$ cat config.mk
export PLATFORM = asap7
export DESIGN_NAME = micro_sequencer_flat
export DESIGN_NICKNAME = d
export VERILOG_FILES = /design/src/rtl/micro_sequencer_pkg.sv /design/src/rtl/micro_sequencer_if.sv /design/src/rtl/micro_sequencer_dispatch.sv /design/src/rtl/micro_sequencer.sv /design/src/flat_wrapper.sv
export SDC_FILE = /design/constraint.sdc
export NUM_CORES = 1
export LEC_CHECK = 0
export BUFFER_PORTS_ARGS = -buffer_cell BUFx2_ASAP7_75t_R
export CAP_MARGIN = 15
export CORE_ASPECT_RATIO = 0.8
export CORE_UTILIZATION = 58
export CORNER = WC
export DETAILED_ROUTE_END_ITERATION = 10
export PLACE_DENSITY = 0.92
export SLEW_MARGIN = 40
export SYNTH_ARGS = -nofsm -noshare
export SYNTH_HDL_FRONTEND = slang
export SYNTH_SLANG_ARGS = --single-unit
$ cat constraint.sdc
# times in ps, capacitances in fF
create_clock -name clk -period 1040 [get_ports clk]
set_clock_uncertainty 15 [all_clocks]
set_input_delay 208 -clock clk [delete_from_list [all_inputs] [get_ports clk]]
set_output_delay 208 -clock clk [all_outputs]
set_load 0.5 [all_outputs]
$ cat src/rtl/micro_sequencer_pkg.sv
// micro_seq_pkg: shared encodings for the micro-sequencer.
// Holds the state and sequencing-field encodings, the opcodes the dispatch
// tables recognise, and the control-store entry points they map to.
package micro_seq_pkg;

  localparam int UPC_W = 4;
  localparam int OP_W  = 6;

  typedef enum logic [1:0] {
    ST_IDLE  = 2'd0,
    ST_RUN   = 2'd1,
    ST_STALL = 2'd2,
    ST_HALT  = 2'd3
  } state_t;

  typedef enum logic [2:0] {
    SEQ_NEXT  = 3'b000,
    SEQ_DISP1 = 3'b001,
    SEQ_DISP2 = 3'b010,
    SEQ_FETCH = 3'b011,
    SEQ_BZ    = 3'b100,
    SEQ_CALL  = 3'b101,
    SEQ_RET   = 3'b110,
    SEQ_HALT  = 3'b111
  } seq_t;

  localparam logic [OP_W-1:0] OP_RTYPE = 6'b000000;
  localparam logic [OP_W-1:0] OP_LW    = 6'b100011;
  localparam logic [OP_W-1:0] OP_SW    = 6'b101011;
  localparam logic [OP_W-1:0] OP_BEQ   = 6'b000100;
  localparam logic [OP_W-1:0] OP_J     = 6'b000010;
  localparam logic [OP_W-1:0] OP_ADDI  = 6'b001000;

  // First-level dispatch targets (instruction class entry points)
  localparam logic [UPC_W-1:0] D1_RTYPE = 4'd6;
  localparam logic [UPC_W-1:0] D1_MEM   = 4'd2;
  localparam logic [UPC_W-1:0] D1_BEQ   = 4'd8;
  localparam logic [UPC_W-1:0] D1_J     = 4'd9;
  localparam logic [UPC_W-1:0] D1_ADDI  = 4'd10;

  // Second-level dispatch targets (load vs store split)
  localparam logic [UPC_W-1:0] D2_LW    = 4'd3;
  localparam logic [UPC_W-1:0] D2_SW    = 4'd5;

endpackage

$ cat src/rtl/micro_sequencer_if.sv
// micro_sequencer_if: control-word fields and status between the control
// store / datapath (master) and the micro-sequencer (slave).
interface micro_sequencer_if;
  import micro_seq_pkg::*;

  logic [OP_W-1:0]  op;
  logic [2:0]       seq;
  logic [UPC_W-1:0] utarget;
  logic             mem_req;
  logic             mem_ready;
  logic             zero;
  logic [UPC_W-1:0] upc;
  logic             ctrl_valid;
  logic             instr_done;
  logic             illegal_op;
  logic [1:0]       state;
  logic             bus_err;

  modport master (
    output op, seq, utarget, mem_req, mem_ready, zero,
    input  upc, ctrl_valid, instr_done, illegal_op, state, bus_err
  );

  modport slave (
    input  op, seq, utarget, mem_req, mem_ready, zero,
    output upc, ctrl_valid, instr_done, illegal_op, state, bus_err
  );

endinterface

$ cat src/rtl/micro_sequencer_dispatch.sv
// micro_dispatch: combinational opcode decode into the two dispatch-table
// entry points, with a valid flag per table for undecodable opcodes.
module micro_dispatch
  import micro_seq_pkg::*;
(
  input  logic [OP_W-1:0]  i_op,
  output logic [UPC_W-1:0] o_disp1_addr,
  output logic [UPC_W-1:0] o_disp2_addr,
  output logic             o_disp1_ok,
  output logic             o_disp2_ok
);

  // First-level table: one entry per instruction class
  always_comb begin
    o_disp1_addr = '0;
    o_disp1_ok   = 1'b1;
    case (i_op)
      OP_RTYPE: o_disp1_addr = D1_RTYPE;
      OP_LW:    o_disp1_addr = D1_MEM;
      OP_SW:    o_disp1_addr = D1_MEM;
      OP_BEQ:   o_disp1_addr = D1_BEQ;
      OP_J:     o_disp1_addr = D1_J;
      OP_ADDI:  o_disp1_addr = D1_ADDI;
      default:  o_disp1_ok   = 1'b0;
    endcase
  end

  // Second-level table: only memory instructions branch here
  always_comb begin
    o_disp2_addr = '0;
    o_disp2_ok   = 1'b1;
    case (i_op)
      OP_LW:   o_disp2_addr = D2_LW;
      OP_SW:   o_disp2_addr = D2_SW;
      default: o_disp2_ok   = 1'b0;
    endcase
  end

endmodule

$ cat src/rtl/micro_sequencer.sv
// micro_sequencer: next-micro-address sequencer with opcode dispatch,
// conditional branch, one-level micro-subroutine, memory stall handshake and
// halt on illegal opcode / unmatched return.
// Optional feature: define MICRO_SEQ_TIMEOUT_EN to add a stall-cycle counter
// that raises a sticky bus_err and halts after STALL_MAX stalled cycles.
module micro_sequencer #(
  parameter int UPC_W     = micro_seq_pkg::UPC_W,
  parameter int OP_W      = micro_seq_pkg::OP_W,
  parameter int STALL_MAX = 15
) (
  input logic              clk,
  input logic              rst,
  micro_sequencer_if.slave bus
);
  import micro_seq_pkg::*;

  state_t           r_state;
  state_t           w_state_nxt;
  seq_t             w_seq;
  logic [UPC_W-1:0] r_upc;
  logic [UPC_W-1:0] w_upc_nxt;
  logic [UPC_W-1:0] w_upc_inc;
  logic [UPC_W-1:0] r_ret_reg;
  logic [UPC_W-1:0] w_ret_reg_nxt;
  logic             r_ret_valid;
  logic             w_ret_valid_nxt;
  logic             r_instr_done;
  logic             w_instr_done_nxt;
  logic             r_illegal;
  logic             w_illegal_nxt;
  logic             w_step;
  logic [UPC_W-1:0] w_disp1_addr;
  logic [UPC_W-1:0] w_disp2_addr;
  logic             w_disp1_ok;
  logic             w_disp2_ok;
  logic [OP_W-1:0]  w_op;

`ifdef MICRO_SEQ_TIMEOUT_EN
  localparam int CNT_W = $clog2(STALL_MAX + 1);
  logic [CNT_W-1:0] r_stall_cnt;
  logic [CNT_W-1:0] w_stall_cnt_inc;
  logic [CNT_W-1:0] w_stall_cnt_nxt;
  logic             r_bus_err;
  logic             w_bus_err_nxt;
`endif

  assign w_op      = bus.op;
  assign w_seq     = seq_t'(bus.seq);
  assign w_upc_inc = r_upc + UPC_W'(1);

  micro_dispatch u_dispatch (
    .i_op         (w_op),
    .o_disp1_addr (w_disp1_addr),
    .o_disp2_addr (w_disp2_addr),
    .o_disp1_ok   (w_disp1_ok),
    .o_disp2_ok   (w_disp2_ok)
  );

  // State register
  always_ff @(posedge clk or posedge rst) begin
    if (rst) r_state <= ST_IDLE;
    else     r_state <= w_state_nxt;
  end

  // Next state and next micro-address; a stalled word is sequenced on the
  // same edge that memory becomes ready, so resume costs no extra cycle
  always_comb begin
    w_state_nxt      = r_state;
    w_upc_nxt        = r_upc;
    w_ret_reg_nxt    = r_ret_reg;
    w_ret_valid_nxt  = r_ret_valid;
    w_instr_done_nxt = 1'b0;
    w_illegal_nxt    = r_illegal;
    w_step           = 1'b0;
`ifdef MICRO_SEQ_TIMEOUT_EN
    w_stall_cnt_inc  = r_stall_cnt + CNT_W'(1);
    w_bus_err_nxt    = r_bus_err;
`endif

    case (r_state)
      ST_IDLE: w_state_nxt = ST_RUN;
      ST_RUN: begin
        if (bus.mem_req && !bus.mem_ready) w_state_nxt = ST_STALL;
        else                               w_step      = 1'b1;
      end
      ST_STALL: begin
        if (bus.mem_ready) begin
          w_state_nxt = ST_RUN;
          w_step      = 1'b1;
        end
`ifdef MICRO_SEQ_TIMEOUT_EN
        else if (w_stall_cnt_inc == CNT_W'(STALL_MAX)) begin
          w_bus_err_nxt = 1'b1;
          w_state_nxt   = ST_HALT;
        end
`endif
      end
      ST_HALT: w_state_nxt = ST_HALT;
      default: w_state_nxt = ST_HALT;
    endcase

    if (w_step) begin
      w_state_nxt = ST_RUN;
      case (w_seq)
        SEQ_NEXT: w_upc_nxt = w_upc_inc;
        SEQ_DISP1: begin
          if (w_disp1_ok) w_upc_nxt = w_disp1_addr;
          else begin
            w_illegal_nxt = 1'b1;
            w_state_nxt   = ST_HALT;
          end
        end
        SEQ_DISP2: begin
          if (w_disp2_ok) w_upc_nxt = w_disp2_addr;
          else begin
            w_illegal_nxt = 1'b1;
            w_state_nxt   = ST_HALT;
          end
        end
        SEQ_FETCH: begin
          w_upc_nxt        = '0;
          w_instr_done_nxt = 1'b1;
        end
        SEQ_BZ: w_upc_nxt = bus.zero ? bus.utarget : w_upc_inc;
        SEQ_CALL: begin
          w_ret_reg_nxt   = w_upc_inc;
          w_ret_valid_nxt = 1'b1;
          w_upc_nxt       = bus.utarget;
        end
        SEQ_RET: begin
          if (r_ret_valid) begin
            w_upc_nxt       = r_ret_reg;
            w_ret_valid_nxt = 1'b0;
          end else begin
            w_illegal_nxt = 1'b1;
            w_state_nxt   = ST_HALT;
          end
        end
        SEQ_HALT: w_state_nxt = ST_HALT;
        default:  w_state_nxt = ST_HALT;
      endcase
    end

`ifdef MICRO_SEQ_TIMEOUT_EN
    // Counter only runs while remaining in STALL; any exit clears it
    w_stall_cnt_nxt = (r_state == ST_STALL && w_state_nxt == ST_STALL) ?
                      w_stall_cnt_inc : '0;
`endif
  end

  // Micro-address, return register and status flags
  always_ff @(posedge clk or posedge rst) begin
    if (rst) begin
      r_upc        <= '0;
      r_ret_reg    <= '0;
      r_ret_valid  <= 1'b0;
      r_instr_done <= 1'b0;
      r_illegal    <= 1'b0;
    end else begin
      r_upc        <= w_upc_nxt;
      r_ret_reg    <= w_ret_reg_nxt;
      r_ret_valid  <= w_ret_valid_nxt;
      r_instr_done <= w_instr_done_nxt;
      r_illegal    <= w_illegal_nxt;
    end
  end

`ifdef MICRO_SEQ_TIMEOUT_EN
  // Stall-cycle counter and sticky bus error
  always_ff @(posedge clk or posedge rst) begin
    if (rst) begin
      r_stall_cnt <= '0;
      r_bus_err   <= 1'b0;
    end else begin
      r_stall_cnt <= w_stall_cnt_nxt;
      r_bus_err   <= w_bus_err_nxt;
    end
  end
  assign bus.bus_err = r_bus_err;
`else
  assign bus.bus_err = 1'b0;
`endif

  // Outputs: the control word is only effective while running
  always_comb begin
    bus.ctrl_valid = (r_state == ST_RUN);
    bus.upc        = r_upc;
    bus.instr_done = r_instr_done;
    bus.illegal_op = r_illegal;
    bus.state      = r_state;
  end

endmodule

$ cat src/flat_wrapper.sv
// flat-port wrapper written by rule: the top's interface ports become plain ports
module micro_sequencer_flat import micro_seq_pkg::*;
#(
  parameter int UPC_W     = micro_seq_pkg::UPC_W,
  parameter int OP_W      = micro_seq_pkg::OP_W,
  parameter int STALL_MAX = 15
)
  (clk, rst, bus_op, bus_seq, bus_utarget, bus_mem_req, bus_mem_ready, bus_zero, bus_upc, bus_ctrl_valid, bus_instr_done, bus_illegal_op, bus_state, bus_bus_err);
  micro_sequencer_if bus_i ();
  input logic clk;
  input logic rst;
  input wire logic [$bits(bus_i.op)-1:0] bus_op;
  input wire logic [$bits(bus_i.seq)-1:0] bus_seq;
  input wire logic [$bits(bus_i.utarget)-1:0] bus_utarget;
  input wire logic [$bits(bus_i.mem_req)-1:0] bus_mem_req;
  input wire logic [$bits(bus_i.mem_ready)-1:0] bus_mem_ready;
  input wire logic [$bits(bus_i.zero)-1:0] bus_zero;
  output wire logic [$bits(bus_i.upc)-1:0] bus_upc;
  output wire logic [$bits(bus_i.ctrl_valid)-1:0] bus_ctrl_valid;
  output wire logic [$bits(bus_i.instr_done)-1:0] bus_instr_done;
  output wire logic [$bits(bus_i.illegal_op)-1:0] bus_illegal_op;
  output wire logic [$bits(bus_i.state)-1:0] bus_state;
  output wire logic [$bits(bus_i.bus_err)-1:0] bus_bus_err;
  assign bus_i.op = bus_op;
  assign bus_i.seq = bus_seq;
  assign bus_i.utarget = bus_utarget;
  assign bus_i.mem_req = bus_mem_req;
  assign bus_i.mem_ready = bus_mem_ready;
  assign bus_i.zero = bus_zero;
  assign bus_upc = bus_i.upc;
  assign bus_ctrl_valid = bus_i.ctrl_valid;
  assign bus_instr_done = bus_i.instr_done;
  assign bus_illegal_op = bus_i.illegal_op;
  assign bus_state = bus_i.state;
  assign bus_bus_err = bus_i.bus_err;
  micro_sequencer #(.UPC_W(UPC_W), .OP_W(OP_W), .STALL_MAX(STALL_MAX)) u_core (.clk(clk), .rst(rst), .bus(bus_i));
endmodule
## After elaboration in Yosys (flattened, before gate mapping)

Cells that the tools add are included.
W data, S select, Z words.

| storage, ports and cells | value |
|---|---|
| word-level logic and storage cells | 72 |
| flip-flop bits (word level) | 13 |

| operators by class | value |
|---|---|
| add/subtract/negate cells | 1 |
| mux-type cells | 27 |
| equal/unequal tests | 23 |
| reduce and logical (&&, ||, !) cells | 15 |

Operators by type and width:

| cell | count |
|---|---|
| $pmux W4 S7 | 1 |
| $pmux W4 S5 | 1 |
| $mux W4 | 4 |
| $pmux W2 S4 | 2 |
| $eq A3 B3 Y1 const B | 4 |
| $eq A6 B6 Y1 const B | 2 |
| $mux W2 | 6 |
| $ne A2 B2 Y1 const B | 5 |
| $reduce_and A5 Y1 | 2 |
| $mux W1 | 9 |
| $reduce_bool A7 Y1 | 1 |
| $eq A3 B2 Y1 const B | 2 |
| $eq A6 B2 Y1 const B | 1 |
| $eq A6 B3 Y1 const B | 1 |
| $eq A6 B4 Y1 const B | 1 |
| $logic_not A6 Y1 | 1 |
| $pmux W3 S2 | 1 |
| $reduce_and A2 Y1 | 3 |
| $reduce_or A6 Y1 | 1 |
| $add A4 B1 Y4 const B | 1 |
| $eq A2 B2 Y1 const B | 2 |
| $pmux W1 S2 | 2 |
| $eq A3 B1 Y1 const B | 1 |
| $logic_not A3 Y1 | 1 |
| 11 further kinds | 11 |

## Depth between registers and ports, before layout

Gate-level depths: netlist of run 1.

| depth | value |
|---|---|
| depth after elaboration | 6 |
| gate-level depth with buffers | 7 |

## Hierarchy

Synthesis of run 1 repeated with hierarchy kept, for this count alone.

| second synthesis, totals | value |
|---|---|
| cells, all modules | 138 |
| area, all modules | 16.811 sq um |

Modules (own cells, without submodules):

| module | seq. area each (sq um) | cells each | area an instance (sq um) | instances |
|---|---|---|---|---|
| micro_sequencer | 4.928 | 107 | 13.705 | 1 |
| micro_dispatch | 0.000 | 31 | 3.106 | 1 |

## Worst setup path before layout of run 1

Ideal clock, no wire load.

| timing path | value |
|---|---|
| kind | input to register |
| start | in bus_op[1] |
| end | reg u_core.r_upc[1] (netlist: u_core.bus.upc[1]) |
| setup time | 34.2 ps |
| data arrival time | 478.7 ps |
| stages on the path | 6 |
| slack | 512.1 ps |
| buffers on the path | 1 |
| path through | BUFx6f > AND3x2 > OA21x2 > OR5x2 > NAND2x2 > OA21x2 |

| on the way | value |
|---|---|
| word-level cells in the longest chain between the ends | 5 |
| elaborated cells between the ends (all ways) | 18 |
| those cells by class | eq/ne (7); mux (7); reduce/logical (4) |

RTL lines:

| item | RTL line | source |
|---|---|---|
| start: declaration | flat_wrapper.sv:12 | `input wire logic [$bits(bus_i.op)-1:0] bus_op;` |
| $eq A6 B6 Y1, or another cell as far along | micro_sequencer_dispatch.sv:17, micro_sequencer_dispatch.sv:32 |  |
| $reduce_or A2 Y1 (no line) or $reduce_or A6 Y1 (tied branches) | n/a |  |
| $pmux W4 S5, or another cell as far along | micro_sequencer_dispatch.sv:17 | `case (i_op)` |
| $mux W4 or $ne A2 B2 Y1 (tied branches) | n/a |  |
| $pmux W4 S7 or $reduce_and A5 Y1 (tied branches) | n/a |  |
| end signal: assignment | micro_sequencer.sv:160 | `r_upc <= w_upc_nxt;` |
| end: declaration | micro_sequencer.sv:20 | `logic [UPC_W-1:0] r_upc;` |

Parallel ways exist; a longest one is shown, timed or not. The select of a mux whose other input is x is not followed.
A chain may end at the register's enable or synchronous reset.

## Worst setup path after layout of run 1

| timing path | value |
|---|---|
| start | reg u_core.r_state[0] (netlist: u_core.bus.state[0]) |
| end | out bus_ctrl_valid |

| on the way | value |
|---|---|
| word-level cells in the longest chain between the ends | 1 |

RTL lines:

| item | RTL line | source |
|---|---|---|
| start: declaration | micro_sequencer.sv:17 | `state_t r_state;` |
| start signal: assignment | micro_sequencer.sv:62 | `else r_state <= w_state_nxt;` |
| $eq A2 B1 Y1 | micro_sequencer.sv:186 | `bus.ctrl_valid = (r_state == ST_RUN);` |
| end: declaration | flat_wrapper.sv:19 | `output wire logic [$bits(bus_i.ctrl_valid)-1:0] bus_ctrl_valid;` |

No other way between the ends.

==> results of run 1 <==
[worst reg2reg max path: stages, from the launching register on]
cell and delay, ps:
DFFASRHQNx1_ASAP7_75t_R 111, INVx1_ASAP7_75t_R 41, OR3x1_ASAP7_75t_R 56, AOI221x1_ASAP7_75t_R 74, NAND2x2_ASAP7_75t_R 46, OA21x2_ASAP7_75t_R 42
[area by class of cell]
type	count	area (um2)	share of cell area
Clock buffer	4	0.292	0.0161
Inverter	19	0.831	0.0460
Multi-Input combinational cell	78	8.57	0.475
Sequential cell	13	4.93	0.273
Tap cell	32	0.933	0.0517
Tie cell	14	0.612	0.0339
Timing Repair Buffer	26	1.90	0.105
[logic make-up after synthesis]
group                     after synthesis
buffers and inverters                  26
AOI/OAI and AO/OA                      38
and+or+nand+nor                        36
DFF                                    13
xor gates and xnor gates                4
other                                   2
[layout by cell type, fill, tap and decap left out, types with 5 or more instances in the layout]
master                    n
OA211x2_ASAP7_75t_R       5
TIEHIx1_ASAP7_75t_R      13
DFFASRHQNx1_ASAP7_75t_R  13
AND3x1_ASAP7_75t_R        7
AO21x1_ASAP7_75t_R        8
OR3x1_ASAP7_75t_R         5
INVx1_ASAP7_75t_R        19
NAND2x1_ASAP7_75t_R       8
BUFx2_ASAP7_75t_R        30
OA21x2_ASAP7_75t_R       11
[power breakdown]
part           internal [mW]  switching [mW]
clock                0.00303         0.00350
sequential            0.0156         0.00318
combinational         0.0130         0.00885
[layer usage]
layer	global-route usage	wire length [um]	vias up
M3	0.171	158	107
M5	0.0352	15	0
M7	0	0	-
M4	0.0173	36	20
M2	0.170	99	631
M1	-	-	469
M6	0	0	0
[worst paths after layout]
check	slack, ps	depth (start not counted)	end
min in group asynchronous	165	2	u_core.r_ret_reg[3]$_DFFE_PP0P_
worst max-delay path	536	3	bus_ctrl_valid
worst min register to register	82	1	u_core.r_ret_valid$_DFFE_PP0P_
worst max register to register	627	5	u_core.bus.upc[1]$_DFFE_PP0P_
worst min-delay path	82	1	u_core.r_ret_valid$_DFFE_PP0P_
max in group asynchronous	806	2	u_core.r_ret_reg[2]$_DFFE_PP0P_
[metrics by stage]
stage / power (mW) / setup WS [ps] / util
2_1_floorplan: 0.0359 / 512 / -
3_3_place_gp: 0.0406 / 487 / 0.726
3_5_place_dp: 0.0412 / 479 / 0.726
4_1_cts: 0.0475 / 540 / 0.738
5_1_grt: 0.0492 / 526 / 0.738
6_report: 0.0474 / 536 / 0.738
==> results.md, run 1 <==
- Status: complete, no violations
- Core region area: 24.5 um2
- Floorplan die area: 50.6 um2
- Critical path's slowest cell: DFFASRHQNx1_ASAP7_75t_R
- Share of final-layout standard cells stronger than drive strength 1: 0.390
- Sequential fraction of the synthesis area: 0.326
- Vertical die dimension: 6.57 um
- Non-filler instance count after layout: 186
- Transition at the pin with the smallest max-transition slack: 160 ps
- Post-route standard cell area excluding fillers: 18.1 um2
- Warning count from the yosys run: 1
- Vias: around 1200
- Post-synthesis cell area: 15.1 um2
- Total Neg Setup Slack: 0 ps
- Starting Density: 0.617
- Cts hold-fix bufs: 0
- Number of buffers on the longest clock path: 2
- Reg-to-Reg Start: u_core.bus.state[0]$_DFFE_PP0P_
- Final hold violation count: 0
- Dominant delay contributor by cell family on the critical path: flip-flops
- Count of mapped cells out of synthesis: 119
- Fraction of registers with async set or reset after synthesis: 1.00
- Width of the die: just under 8 um
- Synthesis-to-layout area growth: 19.5%
- Total grt overflow: 0
- Worst slew margin relative to its limit: 0.498
- Main combinational cell family by area after synthesis: compound AO/OA/AOI/OAI gates
- Post-synthesis sequential element count: 13
- Post-CTS Setup Inserts: 0
- Arrival time at the worst endpoint: 281 ps
- Buffer type at the clock tree root: BUFx2_ASAP7_75t_R
- Setup violation total in the final timing report: 0
- Final cycle utilization of the critical path: 0.484
- Post-synthesis cell type with the largest combined area: DFFASRHQNx1_ASAP7_75t_R
- Maximum net fanout on the critical path: 4
- Critical Path Start: u_core.bus.state[0]$_DFFE_PP0P_
- Final routed DRC violation total: 0
- Fill count: 121
- Core Rows: 16
- Adder and majority gate portion of the synthesized area: 0
- IO Count: 28
- Via count of the first global-routing pass: roughly 1200
- Clock edge transition at the registers on the reported setup and hold paths: 35 ps
- Number of routed nets with antenna violations: 0
- Total detailed-routing wirelength: 310 um
- Category of the worst setup path launch point: flop
- CTS H-tree depth: 1
- Complex-gate fraction of the synthesized area: 0.295
- Simple-gate area share of the yosys netlist: 0.230
- Total routing resource utilization after global routing: 0.0809
- Number of distinct library cell variants in the gate-level netlist after synthesis: 31
- Synthesized area divided by synthesized cell count: about 0.13 um2
- Max-Cap Viols: 0
- VDD IR-drop max: between 1.5 and 2 mV
- Critical path start-end classification: reg -> out
- Synth top cells by count: 19 x INVx1_ASAP7_75t_R, 13 x DFFASRHQNx1_ASAP7_75t_R, 11 x OA21x2_ASAP7_75t_R
- Maximum number of pins on one net before global-route repair: 14
- Worst min-delay path category: reg -> reg
- Gp weighted congestion: 0.499
- Number of pins exceeding their max-slew limit in the final report: 0
- Fraction of post-synthesis cell area in the top cell type by area: 0.326
- Number of I/O port buffers: 26
- Leading post-synthesis cells by cell area: DFFASRHQNx1_ASAP7_75t_R 33%, OA21x2_ASAP7_75t_R 7.4%, INVx1_ASAP7_75t_R 5.5%
- Unrepaired setup endpoints after global routing: no
- Final routed wire length divided by cell count: 1.67 um
- Resize count post-CTS: 0
- Number of antenna repair diodes: 0
- Leakage: 178 nW
- Fraction of synthesized cell area in xor and xnor cells: 0.0424
- Total iterations of the first detailed-routing run: 2
- Wire length of the first global-routing pass: 513 um
- Most common flop cell mapped by yosys: DFFASRHQNx1_ASAP7_75t_R
- Worst-Skew Late Latency: 60 ps
- Number of cells after detailed placement: between 150 and 200
- Net count reported at finish: 173
- Achievable Freq: 1990 MHz
- Iter 0 DRT Violations: 45
- Worst-case hold slack: 82.3 ps
- Cells along the critical path: INVx1 -> AND2x2 -> BUFx2
- P per Cell Area: about 2600 mW/mm2
- Worst path bufs/invs: 2
- Estimated wirelength of the detail-placed design: 259 um
- Dominant cell by count in the synthesized netlist: INVx1_ASAP7_75t_R
- Startpoint of the lowest-slack hold path: u_core.r_ret_valid$_DFFE_PP0P_
- Post-detailed-route via-to-cell ratio: approximately 6.6
- Shortest clock period the worst path allows after layout: 504 ps
- Cell area after placement: 17.8 um2
- CTS tree: built
- Type of element capturing the critical path: primary output
- Number of buffers created by CTS: 3
- Crit path largest cell delay: 111 ps
- Clock tree sinks: 13
- Required time of the critical path: ~800 ps
Power figures use the tool's default switching activity.
==> run 2: changes to the inputs <==
--- a/config.mk
+++ b/config.mk
@@ -8,10 +8,10 @@
 export BUFFER_PORTS_ARGS = -buffer_cell BUFx2_ASAP7_75t_R
 export CAP_MARGIN = 15
 export CORE_ASPECT_RATIO = 0.8
-export CORE_UTILIZATION = 58
+export CORE_UTILIZATION = 49
 export CORNER = WC
 export DETAILED_ROUTE_END_ITERATION = 10
-export PLACE_DENSITY = 0.92
+export PLACE_DENSITY = 0.84
 export SLEW_MARGIN = 40
 export SYNTH_ARGS = -nofsm -noshare
 export SYNTH_HDL_FRONTEND = slang
==> constraint.sdc (replaced) <==
# times in ps, capacitances in fF
create_clock -name clk -period 410 [get_ports clk]
set_clock_uncertainty 15 [all_clocks]
set_input_delay 82 -clock clk [delete_from_list [all_inputs] [get_ports clk]]
set_output_delay 82 -clock clk [all_outputs]
set_load 0.5 [all_outputs]
==> run 2 against run 1 <==
Clock power increased to 2.6 times the previous value. Worst setup slack got worse by 520 ps. Final area increased by 5.6%. Largest power group unchanged. Via count decreased by 0.73%. Global-route usage decreased by 1.5 points. Highest routed layer unchanged. Hold slack got worse by 44 ps. Combinational power increased to 2.7 times the previous value. Sequential power increased by 150%.
==> results.md, run 2 (same netlist as run 1, synthesis figures left out) <==
- Total power of the final layout: roughly 0.12 mW
- Vertical die dimension: 6.97 um
- Post-detailed-route via-to-cell ratio: 6.03
- Crit path largest cell delay: 99 ps
- Wire length of the first global-routing pass: a little under 500 um
- Worst slew margin relative to its limit: 0.480
- Setup violation total in the final timing report: 0
- Maximum number of pins on one net before global-route repair: 14
- Critical path start-end classification: reg -> reg
- Max-Cap Viols: 0
- Final hold violation count: 0
- Sequential cell area: 4.93 um2
- CTS H-tree depth: 1
- Number of I/O port buffers: 26
- Startpoint of the lowest-slack hold path: bus_mem_ready
- Floorplan die area: 57.2 um2
- Number of routed nets with antenna violations: 0
- Status: complete, no violations
- Starting Density: 0.505
- Required time of the critical path: 428 ps
- Final routed wire length divided by cell count: 1.49 um
- Total detailed-routing wirelength: 300 um
- Achievable Freq: 2530 MHz
- Non-filler instance count after layout: 202
- Gp weighted congestion: about 0.48
- Clock edge transition at the registers on the reported setup and hold paths: 35 ps
- Type of element capturing the critical path: flop
- Leakage: 193 nW
- Buffer type at the clock tree root: BUFx2_ASAP7_75t_R
- Category of the worst setup path launch point: flop
- Via count of the first global-routing pass: 1152
- Shortest clock period the worst path allows after layout: 395 ps
- VDD IR-drop max: 1.37 mV
- P per Cell Area: 6480 mW/mm2
- Number of cells after detailed placement: 197
- Register-to-Register Setup Slack: 15 ps
- Arrival time at the worst endpoint: 413 ps
- Total grt overflow: 0
- Number of buffers on the longest clock path: 2
- Total iterations of the first detailed-routing run: 4
- Worst-Skew Late Latency: 61 ps
- Unrepaired setup endpoints after global routing: no
- Cells along the critical path: INVx1 -> OR3x1 -> AOI221x1 -> BUFx3 -> AO21x1 -> OA21x2
- Reg-to-Reg Start: u_core.bus.state[0]$_DFFE_PP0P_
- Transition at the pin with the smallest max-transition slack: 166 ps
- Area of combinational cells with multiple inputs: ~8.6 um2
- Core region area: 29.9 um2
- Clock tree sinks: 13
- Worst min-delay path category: in -> reg
- Maximum net fanout on the critical path: 4
- Width of the die: 8.21 um
- Number of pins exceeding their max-slew limit in the final report: 0
- Estimated wirelength of the detail-placed design: 257 um
- Critical Path Start: u_core.bus.state[0]$_DFFE_PP0P_
- Worst-case hold slack: 38.5 ps
- Number of buffers created by CTS: 3
- Most frequent standard cell in the layout excluding fill and tap cells: BUFx2_ASAP7_75t_R
- Core Rows: 18
- Share of final-layout standard cells stronger than drive strength 1: 0.434
- CTS tree: built
- Fill count: 170
- Iter 0 DRT Violations: 28
- Synthesis-to-layout area growth: 26.2%
- IO Count: 28
- Critical path's slowest cell: DFFASRHQNx1_ASAP7_75t_R
- Net count reported at finish: 185
- Final routed DRC violation total: 0
- Final cycle utilization of the critical path: 0.963
- Total routing resource utilization after global routing: 0.0661
- Number of antenna repair diodes: 0
- Vias: 1218
- Commonest non-fill, non-tap cells in the layout: 40 x BUFx2_ASAP7_75t_R, 19 x INVx1_ASAP7_75t_R, 13 x DFFASRHQNx1_ASAP7_75t_R, 13 x TIEHIx1_ASAP7_75t_R, 11 x OA21x2_ASAP7_75t_R
run 2: cell count changes in the layout (fill, tap and decap cells not counted), sizes merged:
cell,previous run,this run
BUF,30,42
run 2: area by class of cell:
| type | count | area share |
|---|---|---|
| Clock buffer | 4 | 0.0153 |
| Inverter | 19 | 0.0435 |
| Multi-Input combinational cell | 78 | 0.449 |
| Sequential cell | 13 | 0.258 |
| Tap cell | 36 | 0.0550 |
| Tie cell | 14 | 0.0321 |
| Timing Repair Buffer | 38 | 0.147 |
run 2: critical path: cells and delay by family (launching register included):
family,cells,cell delay (ps)
flops,1,99
simple gates,1,67
buf+inv,2,76
compound gates,3,109
run 2: path summary, 6_finish.rpt:
path                                                   end  cells past startpoint
setup reg to reg             u_core.bus.upc[2]$_DFFE_PP0P_                      6
max in group asynchronous  u_core.r_ret_reg[2]$_DFFE_PP0P_                      2
hold / removal             u_core.bus.state[0]$_DFFE_PP0P_                      3
setup / recovery             u_core.bus.upc[2]$_DFFE_PP0P_                      6
hold reg to reg             u_core.r_ret_valid$_DFFE_PP0P_                      1
min in group asynchronous  u_core.bus.state[0]$_DFFE_PP0P_                      2
run 2: timing repair:
item | in CTS | in global routing
hold buffers | 0 | 0
setup buffers | 0 | 1
resized for setup | 0 | 0
setup endpoints to repair | 0 | 2
run 2: routing by layer:
layer	routed length (um)	vias up	track usage
M5	12	0	0.0296
M6	0	0	0
M4	35	14	0.0247
M1	-	493	-
M7	0	-	0
M3	141	80	0.128
M2	110	631	0.144
run 2: power breakdown:
| part | switching, mW | total [mW] | internal, mW |
|---|---|---|---|
| Combinational | 0.0244 | 0.0602 | 0.0357 |
| Clock | 0.00904 | 0.0167 | 0.00769 |
| Sequential | 0.00712 | 0.0468 | 0.0396 |
run 2: through the flow:
stage | area, um2 | TNS [ps] | setup WS, ps | util
after floorplan | 15.6 | 0 | 8.10 | -
after global placement | 18.7 | 0 | 0.0362 | 0.625
after detailed placement | 18.7 | -17.5 | -5.84 | 0.625
after CTS | 19.0 | 0 | 11.4 | 0.635
after global routing | 19.1 | 0 | 4.52 | 0.638
final | 19.1 | 0 | 15.3 | 0.638
==> run 3: changes to the inputs <==
--- a/config.mk
+++ b/config.mk
@@ -5,13 +5,13 @@
 export SDC_FILE = /design/constraint.sdc
 export NUM_CORES = 1
 export LEC_CHECK = 0
-export BUFFER_PORTS_ARGS = -buffer_cell BUFx2_ASAP7_75t_R
+export BUFFER_PORTS_ARGS = -buffer_cell BUFx3_ASAP7_75t_R
 export CAP_MARGIN = 15
 export CORE_ASPECT_RATIO = 0.8
 export CORE_UTILIZATION = 49
 export CORNER = WC
 export DETAILED_ROUTE_END_ITERATION = 10
-export PLACE_DENSITY = 0.84
+export PLACE_DENSITY = 0.78
 export SLEW_MARGIN = 40
 export SYNTH_ARGS = -nofsm -noshare
 export SYNTH_HDL_FRONTEND = slang
==> run 3 against run 2 <==
Count of clock-buffer cells in the layout did not move. Hold slack got worse by 2.2 ps. Total power rose by 1.3%. Register-to-register slack improved by 8 ps. Fmax rose by 2.2%. First-iteration DRC count rose by 100%. Die area did not move. Largest cell class unchanged. Global-route usage rose by 0.27 points. Sequential power barely moved.
==> results.md, run 3 (same netlist as run 1, synthesis figures left out) <==
- Status: complete, no violations
- Register-to-Register Setup Slack: 24 ps
- Vertical die dimension: 6.97 um
- Type of element capturing the critical path: flop
- Post-detailed-route via-to-cell ratio: 6.22
- Post-CTS Setup Inserts: 0
- P per Cell Area: 6500 mW/mm2
- Fill count: about 160
- Number of I/O port buffers: 26
- Wire length of the first global-routing pass: 514 um
- Gp weighted congestion: 0.484
- Reg-to-Reg Start: u_core.bus.state[0]$_DFFE_PP0P_
- Part of the total power dissipated in combinational logic: 0.494
- Worst-Skew Late Latency: between 60 and 70 ps
- Worst min-delay path category: in -> reg
- Width of the die: 8.21 um
- Number of routed nets with antenna violations: 0
- Floorplan die area: 57.2 um2
- Total routing resource utilization after global routing: 0.0688
- Category of the worst setup path launch point: flop
- Total detailed-routing wirelength: roughly 300 um
- Sequential share of power: 0.371
- Core region area: 29.9 um2
- Worst slew margin relative to its limit: 0.465
- Shortest clock period the worst path allows after layout: about 390 ps
- Unrepaired setup endpoints after global routing: no
- CTS H-tree depth: 1
- Final routed DRC violation total: 0
- Resize count post-CTS: 0
- Vias: 1243
- Cell internal power dissipation: 0.0845 mW
- Achievable Freq: 2590 MHz
- Number of antenna repair diodes: 0
- Critical Path Start: u_core.bus.state[0]$_DFFE_PP0P_
- Buffer type at the clock tree root: BUFx2_ASAP7_75t_R
- Transition at the pin with the smallest max-transition slack: 171 ps
- Clock tree sinks: 13
- VDD IR-drop max: 1.36 mV
- Non-filler instance count after layout: 200
- Final routed wire length divided by cell count: 1.48 um
- Total iterations of the first detailed-routing run: 4
- Number of cells after detailed placement: 196
- Worst setup path end: u_core.bus.upc[0]$_DFFE_PP0P_
- Number of buffers created by CTS: 3
- Cell count of the worst reg-to-reg path: 6
- Total grt overflow: 0
- Net switching power: 0.0405 mW
- Clock edge transition at the registers on the reported setup and hold paths: 35 ps
- Final hold violation count: 0
- Maximum net fanout on the critical path: 4
- CTS tree: built
- Leakage: 204 nW
- Maximum number of pins on one net before global-route repair: 14
- Estimated wirelength of the detail-placed design: 250 um
- Via count of the first global-routing pass: 1177
- Iter 0 DRT Violations: 57
- Capture instance of the worst register-to-register path: u_core.bus.upc[0]$_DFFE_PP0P_
- Required time of the critical path: between 400 and 500 ps
- Most frequent standard cell in the layout excluding fill and tap cells: BUFx3_ASAP7_75t_R
- Max-Cap Viols: 0
- Synthesis-to-layout area growth: 27.6%
- Total Neg Setup Slack: 0 ps
- Cell area after placement: 19.0 um2
- Critical path start-end classification: reg -> reg
- Part of the power in the clock network: 0.134
- Net count reported at finish: 183
- Final cycle utilization of the critical path: 0.942
- Arrival time at the worst endpoint: 404 ps
- Switching part of the total power: 0.324
- Number of buffers on the longest clock path: 2
- Number of pins exceeding their max-slew limit in the final report: 0
- Core Rows: 18
- Starting Density: 0.505
- Share of final-layout standard cells stronger than drive strength 1: 0.427
- Commonest non-fill, non-tap cells in the layout: 26 x BUFx3_ASAP7_75t_R, 19 x INVx1_ASAP7_75t_R, 14 x BUFx2_ASAP7_75t_R
- IO Count: 28
- Setup violation total in the final timing report: 0
- Cts hold-fix bufs: 0
- Post-route standard cell area excluding fillers: 19.3 um2
-- run 3: metal layers --
metal  vias up  global-route usage  wire (um)
M7           -                   0          0
M6           0                   0          0
M5           0              0.0289         11
M4          15              0.0247         35
M3          76               0.127        131
M2         663               0.159        117
M1         489                   -          -
-- run 3: area by class of cell --
type,instances,area [um2],share of cell area
clock buffers,4,0.292,0.0151
inverters,19,0.831,0.0431
multi-input cells,78,8.57,0.444
flip-flops and latches,13,4.93,0.255
well taps,36,1.05,0.0544
tie cells,14,0.612,0.0317
repair buffers,36,3.00,0.156
-- run 3: how the worst min path moves through the flow --
stage | start | to | slack [ps] | cells past startpoint
2_1_floorplan | u_core.r_ret_valid$_DFFE_PP0P_ | u_core.r_ret_valid$_DFFE_PP0P_ | 73 | 1
3_3_place_gp | u_core.r_ret_valid$_DFFE_PP0P_ | u_core.r_ret_valid$_DFFE_PP0P_ | 79 | 1
3_5_place_dp | u_core.r_ret_valid$_DFFE_PP0P_ | u_core.r_ret_valid$_DFFE_PP0P_ | 80 | 1
4_1_cts | bus_mem_req | u_core.bus.state[0]$_DFFE_PP0P_ | 35 | 3
5_1_grt | bus_mem_req | u_core.bus.state[0]$_DFFE_PP0P_ | 35 | 3
6_report | bus_mem_req | u_core.bus.state[0]$_DFFE_PP0P_ | 36 | 3
-- run 3: critical path: stages, from the launching register on --
cell	delay [ps]
DFFASRHQNx1_ASAP7_75t_R	99
INVx1_ASAP7_75t_R	24
OR3x1_ASAP7_75t_R	65
AOI221x1_ASAP7_75t_R	46
BUFx2_ASAP7_75t_R	48
AO21x1_ASAP7_75t_R	30
OA21x2_ASAP7_75t_R	31
-- run 3: per-stage QoR --
step | worst slack [ps] | util | hold slack, ps | total power, mW
floorplan | 8.10 | - | 73.3 | 0.0907
global placement | 7.42 | 0.635 | 79.2 | 0.108
CTS | 24.2 | 0.645 | 35.4 | 0.126
detailed placement | 1.94 | 0.635 | 79.5 | 0.109
global route | 13.3 | 0.645 | 34.8 | 0.130
finish | 23.7 | 0.645 | 36.3 | 0.125
-- run 3: power by group through the flow --
stage / logic [mW] / registers [mW] / clock network [mW]
2_1_floorplan: 0.0435 / 0.0472 / 0
3_3_place_gp: 0.0613 / 0.0470 / 0
3_5_place_dp: 0.0617 / 0.0473 / 0
6_report: 0.0620 / 0.0465 / 0.0168
5_1_grt: 0.0651 / 0.0471 / 0.0181
4_1_cts: 0.0621 / 0.0465 / 0.0172
